==> config.mk <==
export PLATFORM = asap7
export DESIGN_NAME = se_arbiter_flat
export DESIGN_NICKNAME = d
export VERILOG_FILES = /design/src/rtl/se_arbiter_pkg.sv /design/src/rtl/se_arbiter_if.sv /design/src/rtl/se_arbiter_tone_dds.sv /design/src/rtl/se_arbiter.sv /design/src/flat_wrapper.sv
export SDC_FILE = /design/constraint.sdc
export NUM_CORES = 1
export LEC_CHECK = 0
export BUFFER_PORTS_ARGS = -buffer_cell BUFx4_ASAP7_75t_R
export CAP_MARGIN = 40
export CORE_AREA = 1 1 19.6 19.8
export CORNER = TC
export CTS_CLUSTER_DIAMETER = 8
export CTS_CLUSTER_SIZE = 30
export DETAILED_ROUTE_END_ITERATION = 8
export DIE_AREA = 0 0 20.6 20.8
export PLACE_DENSITY = 0.56
export REMOVE_ABC_BUFFERS = 1
export SYNTH_ARGS = -nofsm -noshare
export SYNTH_HDL_FRONTEND = slang
export SYNTH_SLANG_ARGS = --single-unit
==> constraint.sdc <==
# times in ps, capacitances in fF
create_clock -name i_clk -period 890 [get_ports i_clk]
set_clock_uncertainty 20 [all_clocks]
set_input_delay 178 -clock i_clk [delete_from_list [all_inputs] [get_ports i_clk]]
set_output_delay 178 -clock i_clk [all_outputs]
set_load 10 [all_outputs]
==> src/rtl/se_arbiter_pkg.sv <==
// Shared definitions for the sound-effect arbiter.
//   SE_FREQ_W    default width of a channel frequency word (Hz)
//   SE_PHASE_K   default phase step per Hz for a 50 MHz clk with a 32-bit accumulator
//   SE_MAX_CH    widest request vector the priority encoder handles
//   state_t      arbiter FSM encoding
//   f_lowest_onehot  lowest set bit of a request vector, as one-hot
package se_arbiter_pkg;

   localparam int          SE_FREQ_W  = 16;
   localparam int unsigned SE_PHASE_K = 86;
   localparam int          SE_MAX_CH  = 32;

   typedef enum logic {
      ST_IDLE = 1'b0,
      ST_PLAY = 1'b1
   } state_t;

   // Two's-complement trick: v & -v isolates the lowest set bit (index 0 wins).
   function automatic logic [SE_MAX_CH-1:0] f_lowest_onehot(input logic [SE_MAX_CH-1:0] v);
      return v & (~v + SE_MAX_CH'(1));
   endfunction

endpackage

==> src/rtl/se_arbiter_if.sv <==
// Request/grant bundle between the sound-effect generators and the arbiter.
//   enable    per-channel play request (level)
//   freq      per-channel frequency, channel n at [n*FREQ_W +: FREQ_W]
//   mute      global mute (level)
//   grant     one-hot granted channel, zero when idle
//   play      high while a channel is granted
//   freq_out  frequency of the granted channel, zero when idle
//   speaker   square-wave speaker drive
// master = generator side, slave = arbiter side.
interface se_arbiter_if #(
   parameter int NUM_CH = 4,
   parameter int FREQ_W = 16
);
   logic [NUM_CH-1:0]        enable;
   logic [NUM_CH*FREQ_W-1:0] freq;
   logic                     mute;
   logic [NUM_CH-1:0]        grant;
   logic                     play;
   logic [FREQ_W-1:0]        freq_out;
   logic                     speaker;

   modport master (
      output enable, freq, mute,
      input  grant, play, freq_out, speaker
   );

   modport slave (
      input  enable, freq, mute,
      output grant, play, freq_out, speaker
   );
endinterface

==> src/rtl/se_arbiter_tone_dds.sv <==
// Phase-accumulator square-wave generator for the speaker pin.
//   i_clk      clock
//   i_rst      asynchronous active-high reset
//   i_clear    zero the accumulator (new grant, mute, idle)
//   i_run      advance the accumulator this cycle
//   i_freq     tone frequency in Hz
//   o_speaker  accumulator MSB
// A zero frequency gives a zero step, so the accumulator and the pin freeze.
module se_tone_dds #(
   parameter int          FREQ_W  = 16,
   parameter int          PHASE_W = 32,
   parameter int unsigned PHASE_K = 86
) (
   input  logic              i_clk,
   input  logic              i_rst,
   input  logic              i_clear,
   input  logic              i_run,
   input  logic [FREQ_W-1:0] i_freq,
   output logic              o_speaker
);

   localparam int PROD_W = FREQ_W + 32;

   logic [PHASE_W-1:0] r_acc;
   logic [PROD_W-1:0]  w_prod;
   logic [PHASE_W-1:0] w_step;

   // The step wraps modulo 2^PHASE_W like the accumulator itself.
   assign w_prod = PROD_W'(i_freq) * PROD_W'(PHASE_K);
   assign w_step = w_prod[PHASE_W-1:0];

   always_ff @(posedge i_clk or posedge i_rst) begin
      if (i_rst) begin
         r_acc <= '0;
      end else if (i_clear) begin
         r_acc <= '0;
      end else if (i_run) begin
         r_acc <= r_acc + w_step;
      end
   end

   assign o_speaker = r_acc[PHASE_W-1];

endmodule

==> src/rtl/se_arbiter.sv <==
// Shares one speaker tone path between NUM_CH sound-effect generators.
// Fixed priority (index 0 highest) with a minimum-hold window against
// preemption; a dropped grant is re-issued at once regardless of hold.
//   i_clk   clock
//   i_rst   asynchronous active-high reset
//   io_bus  se_arbiter_if.slave: requests, mute, grant/play/freq/speaker
//
//   state   | meaning
//   --------+-----------------------------------------------
//   ST_IDLE | no channel granted, outputs zero, acc cleared
//   ST_PLAY | one channel granted, tone running
module se_arbiter
   import se_arbiter_pkg::*;
#(
   parameter int          NUM_CH   = 4,
   parameter int          FREQ_W   = SE_FREQ_W,
   parameter int          PHASE_W  = 32,
   parameter int unsigned PHASE_K  = SE_PHASE_K,
   parameter int unsigned MIN_HOLD = 250000
) (
   input  logic         i_clk,
   input  logic         i_rst,
   se_arbiter_if.slave  io_bus
);

   localparam int HOLD_W = $clog2(MIN_HOLD + 1);

   state_t              r_state;
   logic [NUM_CH-1:0]   r_grant;
   logic [FREQ_W-1:0]   r_freq;
   logic [HOLD_W-1:0]   r_hold;

   state_t              w_state_nxt;
   logic [NUM_CH-1:0]   w_grant_nxt;
   logic [HOLD_W-1:0]   w_hold_nxt;
   logic [FREQ_W-1:0]   w_freq_nxt;
   logic                w_clear;
   logic [SE_MAX_CH-1:0] w_low_ext;
   logic [NUM_CH-1:0]   w_low;
   logic                w_any;
   logic                w_keep;

   assign w_low_ext = f_lowest_onehot(SE_MAX_CH'(io_bus.enable));
   assign w_low     = w_low_ext[NUM_CH-1:0];
   assign w_any     = |io_bus.enable;
   assign w_keep    = |(r_grant & io_bus.enable);

   always_ff @(posedge i_clk or posedge i_rst) begin
      if (i_rst) begin
         r_state <= ST_IDLE;
         r_grant <= '0;
         r_freq  <= '0;
         r_hold  <= '0;
      end else begin
         r_state <= w_state_nxt;
         r_grant <= w_grant_nxt;
         r_freq  <= w_freq_nxt;
         r_hold  <= w_hold_nxt;
      end
   end

   always_comb begin
      w_state_nxt = r_state;
      w_grant_nxt = r_grant;
      w_hold_nxt  = (r_hold != '0) ? r_hold - HOLD_W'(1) : '0;
      w_clear     = 1'b0;

      if (io_bus.mute) begin
         w_state_nxt = ST_IDLE;
         w_grant_nxt = '0;
         w_hold_nxt  = '0;
         w_clear     = 1'b1;
      end else begin
         unique case (r_state)
            ST_IDLE: begin
               if (w_any) begin
                  w_state_nxt = ST_PLAY;
                  w_grant_nxt = w_low;
                  w_hold_nxt  = HOLD_W'(MIN_HOLD);
                  w_clear     = 1'b1;
               end
            end
            ST_PLAY: begin
               if (w_keep) begin
                  // Granted channel is enabled, so a differing lowest bit is
                  // necessarily a higher-priority channel.
                  if ((w_low != r_grant) && (r_hold == '0)) begin
                     w_grant_nxt = w_low;
                     w_hold_nxt  = HOLD_W'(MIN_HOLD);
                     w_clear     = 1'b1;
                  end
               end else if (w_any) begin
                  w_grant_nxt = w_low;
                  w_hold_nxt  = HOLD_W'(MIN_HOLD);
                  w_clear     = 1'b1;
               end else begin
                  w_state_nxt = ST_IDLE;
                  w_grant_nxt = '0;
                  w_hold_nxt  = '0;
                  w_clear     = 1'b1;
               end
            end
            default: begin
               w_state_nxt = ST_IDLE;
               w_grant_nxt = '0;
               w_hold_nxt  = '0;
               w_clear     = 1'b1;
            end
         endcase
      end
   end

   // Frequency follows the next grant so oFreq lines up with oGrant and
   // tracks live pitch sweeps of the granted channel.
   always_comb begin
      w_freq_nxt = '0;
      for (int n = 0; n < NUM_CH; n++) begin
         if (w_grant_nxt[n]) begin
            w_freq_nxt = io_bus.freq[n*FREQ_W +: FREQ_W];
         end
      end
   end

   se_tone_dds #(
      .FREQ_W  (FREQ_W),
      .PHASE_W (PHASE_W),
      .PHASE_K (PHASE_K)
   ) u_dds (
      .i_clk     (i_clk),
      .i_rst     (i_rst),
      .i_clear   (w_clear),
      .i_run     (r_state == ST_PLAY),
      .i_freq    (r_freq),
      .o_speaker (io_bus.speaker)
   );

   assign io_bus.grant    = r_grant;
   assign io_bus.play     = (r_state == ST_PLAY);
   assign io_bus.freq_out = r_freq;

endmodule

==> src/flat_wrapper.sv <==
// flat-port wrapper written by rule: the top's interface ports become plain ports
module se_arbiter_flat import se_arbiter_pkg::*;
#(
   parameter int          NUM_CH   = 4,
   parameter int          FREQ_W   = SE_FREQ_W,
   parameter int          PHASE_W  = 32,
   parameter int unsigned PHASE_K  = SE_PHASE_K,
   parameter int unsigned MIN_HOLD = 250000
)
  (i_clk, i_rst, io_bus_enable, io_bus_freq, io_bus_mute, io_bus_grant, io_bus_play, io_bus_freq_out, io_bus_speaker);
  se_arbiter_if #(.NUM_CH(NUM_CH), .FREQ_W(FREQ_W)) io_bus_i ();
  input  logic i_clk;
  input  logic i_rst;
  input wire logic [$bits(io_bus_i.enable)-1:0] io_bus_enable;
  input wire logic [$bits(io_bus_i.freq)-1:0] io_bus_freq;
  input wire logic [$bits(io_bus_i.mute)-1:0] io_bus_mute;
  output wire logic [$bits(io_bus_i.grant)-1:0] io_bus_grant;
  output wire logic [$bits(io_bus_i.play)-1:0] io_bus_play;
  output wire logic [$bits(io_bus_i.freq_out)-1:0] io_bus_freq_out;
  output wire logic [$bits(io_bus_i.speaker)-1:0] io_bus_speaker;
  assign io_bus_i.enable = io_bus_enable;
  assign io_bus_i.freq = io_bus_freq;
  assign io_bus_i.mute = io_bus_mute;
  assign io_bus_grant = io_bus_i.grant;
  assign io_bus_play = io_bus_i.play;
  assign io_bus_freq_out = io_bus_i.freq_out;
  assign io_bus_speaker = io_bus_i.speaker;
  se_arbiter #(.NUM_CH(NUM_CH), .FREQ_W(FREQ_W), .PHASE_W(PHASE_W), .PHASE_K(PHASE_K), .MIN_HOLD(MIN_HOLD)) u_core (.i_clk(i_clk), .i_rst(i_rst), .io_bus(io_bus_i));
endmodule
==> metrics <==
Worst setup SP type=flip-flop; CP Data Arrival Time=873 ps; Least-Margin Pin Slew=223 ps; cells after synthesis=753; Sink Count=70; reg2reg end=u_core.u_dds.r_acc[30]; Synth-to-Final Area Change=16.2%; Max IR drop VDD=1500 uV; Setup crit start=u_core.io_bus.freq_out[1]; RSZ-0062 raised after global routing=false; Tmin final=about 840 ps; Setup TNS=0 ps; commonest non-fill, non-tap cell in the layout=BUFx4; DR WL/cell=1.84 um; drt first pass iters=3; Crit Path Max Fanout=6; drt total wl=1.93 mm; ANT cells=0; Worst-Skew Late Latency=67 ps; CP Buf/Inv Count=2; clock buffer count from CTS=9; Max clock buf depth=2; Lkg Pwr=approximately 90 nW; CTS root buf=BUFx4; cts hold-fix bufs=0; Slew HR=30.3%; main combinational cell family by area after synthesis=compound AO/OA/AOI/OAI gates; Hold WS=~37 ps; complex-gate fraction of the synthesized area=21.8%; FILL cells=1707; Final Hold Viols=0; Tot Pwr=0.000676 W; Yosys reg bits=70; Die Span Y=20.8 um; fraction of final layout cells sized beyond drive strength 1=a little over two fifths; input/output buffers=92; min-delay worst type=reg2reg; Total GRT Usage=5.67%; antenna-violating nets left=0; Die Wd=20.6 um; Worst Setup End Kind=flip-flop; Hold Crit Depth=1; Max Fclk=approximately 1200 MHz; vias per cell=6.71; Remaining DRCs=0; worst hold start=u_core.u_dds.r_acc[2]; Synth Cell Area=slightly above 100 um2; Final Setup Violations=0; crit path cell chain=FAx1 > XOR2x2 > FAx1 > MAJx2 > INVx1 > FAx1 > MAJx2 > MAJx2 > INVx1 > FAx1 > MAJx2 > MAJx2 > OR3x1 > AO221x1 > AO21x2 > OA211x2 > OA22x2 > OR4x1 > NAND2x1; Clock Pin Slew Worst Setup and Hold Paths=24 ps; YS warnings=1; die area=428 um2; grt M3 use=11.3%; worst r2r src=u_core.io_bus.freq_out[1]; register area share after synthesis=around a quarter; max_cap viols=0; Non-Filler Cell Area, Final=119 um2; max incr delay on CP=about 110 ps; num rows=69; Syn Area/Cell=0.136 um2; Max Slew Vio Count=0; M2 Use GR=12.2%; Starting Density=between 20 and 30%; Post-synth ARST share=100%; WL M4=187 um; Post-layout nets=approximately 1.0k; xor/xnor cell area share of the yosys netlist=around 16%; most frequent CP cell=MAJx2; Hold Path End=u_core.u_dds.r_acc[2]; Post-DP Area=117 um2; wl on M2=about 750 um; Setup Fix Bufs, Post-CTS=0; WL M3=949 um; dominant synthesized flop cell=DFFASRHQNx1; global-route M4 utilization=2.78%; io pins=between 90 and 100; largest net degree at the start of global routing=43; delay-heaviest family, CP=adder cells; gr busiest metal=M2; Power per Cell Area=5700 nW/um2; total number of vias=7029; PostCTS Resize Cnt=0; crit share post-route=approximately 95%; Setup CP Type=reg2reg; GR Overflow Total=0; r2r worst-path depth=19; DR iter-0 viols=187; gpl congestion=0.541; core area=~350 um2; Adder-Cell Fraction of Synth Area=between 10% and 20%; vias in the first global route=6621; H-tree depth=3; R2R Setup Slk=~47 ps; status=completed; first-pass GRT wire length=3.21 mm; HPWL after DPL=~1.6 mm; CP max-delay cell=FAx1; simple-gate area share of the yosys netlist=19.1%; Synth cell types=46; TritonCTS clock tree=done; CP required=920 ps; leading cell types in the layout, fill and taps excluded=BUFx4, INVx1, DFFASRHQNx1, TIEHIx1, XNOR2x2
worst reg2reg max path: cells and delay by family (launching register included):
kind            cells  stage delay (ps)
simple gates        3               87
buf+inv             2               26
flops               1               91
fa+ha+maj           9              414
xor+xnor            1               54
compound gates      4              136
where the power goes:
group | leakage [nW] | switching [W] | internal, W
sequential | 10.6 | 0.0000155 | 0.0000727
clock | 1.83 | 0.0000391 | 0.0000231
combinational | 77.2 | 0.000258 | 0.000268
cell families after synthesis:
group                      after synthesis
buffers and inverters                  114
and+or+nand+nor                        213
xor gates and xnor gates               103
AOI/OAI and AO/OA                      189
other                                    1
DFF                                     70
adders and majority gates               63
per-layer routing:
layer  vias to the layer above  share of wire (%)
M1                        2735                  -
M2                        3998                 39
M3                         263                 49
M4                          33                9.7
M5                           0                1.8
M6                           0                  0
M7                           -                  0
area by class of cell:
| type | count | area (um2) | area share (%) |
|---|---|---|---|
| multi-input cells | 568 | 68.9 | 58.1 |
| flip-flops and latches | 70 | 26.5 | 22.4 |
| repair buffers | 107 | 11.1 | 9.32 |
| well taps | 138 | 4.02 | 3.39 |
| inverters | 79 | 3.48 | 2.94 |
| tie cells | 70 | 3.06 | 2.58 |
| clock buffers | 10 | 0.991 | 0.836 |
| clock inverters | 6 | 0.569 | 0.479 |
worst max path at each step:
stage / to / slack [ps] / cells after the start
global placement: u_core.u_dds.r_acc[30] / 56 / 19
global route: u_core.u_dds.r_acc[30] / 14 / 19
floorplan: u_core.u_dds.r_acc[28] / -37 / 19
finish: u_core.u_dds.r_acc[30] / 47 / 19
detailed placement: u_core.u_dds.r_acc[30] / 44 / 19
CTS: u_core.u_dds.r_acc[30] / 44 / 19
cells in the mapped netlist (7+ instances only):
library cell | instances | area share [%]
AOI21x1 | 14 | 1.6
OAI21x1 | 20 | 2.3
DFFASRHQNx1 | 70 | 26
AND2x2 | 28 | 2.4
XNOR2x2 | 48 | 7.5
AO21x2 | 9 | 0.90
NOR2x1 | 39 | 3.3
XNOR2x1 | 9 | 1.5
OR4x1 | 7 | 0.70
AND3x1 | 22 | 1.9
OR2x2 | 32 | 2.7
BUFx2 | 25 | 1.8
INVx1 | 78 | 3.3
FAx1 | 30 | 6.0
OA211x2 | 26 | 3.0
OAI22x1 | 16 | 2.3
OA21x2 | 34 | 3.4
XOR2x2 | 44 | 6.9
OR3x1 | 38 | 3.3
AO21x1 | 30 | 2.6
AO221x1 | 21 | 3.0
MAJx2 | 33 | 4.2
NAND2x1 | 30 | 2.6
state kept, by name (all words and copies together) (netlist names):
name	cells
u_core.io_bus.freq_out	16
u_core.io_bus.grant	4
u_core.io_bus.play	1
u_core.r_hold	18
u_core.u_dds.r_acc	31
stage by stage:
step | setup slack (ps) | cells | utilization (%)
3_5_place_dp | 44.2 | 1032 | 33.9
6_report | 46.8 | 1048 | 34.4
2_1_floorplan | -37.4 | 787 | -
3_3_place_gp | 56.4 | 1031 | 33.8
4_1_cts | 43.8 | 1048 | 34.4
5_1_grt | 13.7 | 1048 | 34.4
(Power assumes the default switching activity.)
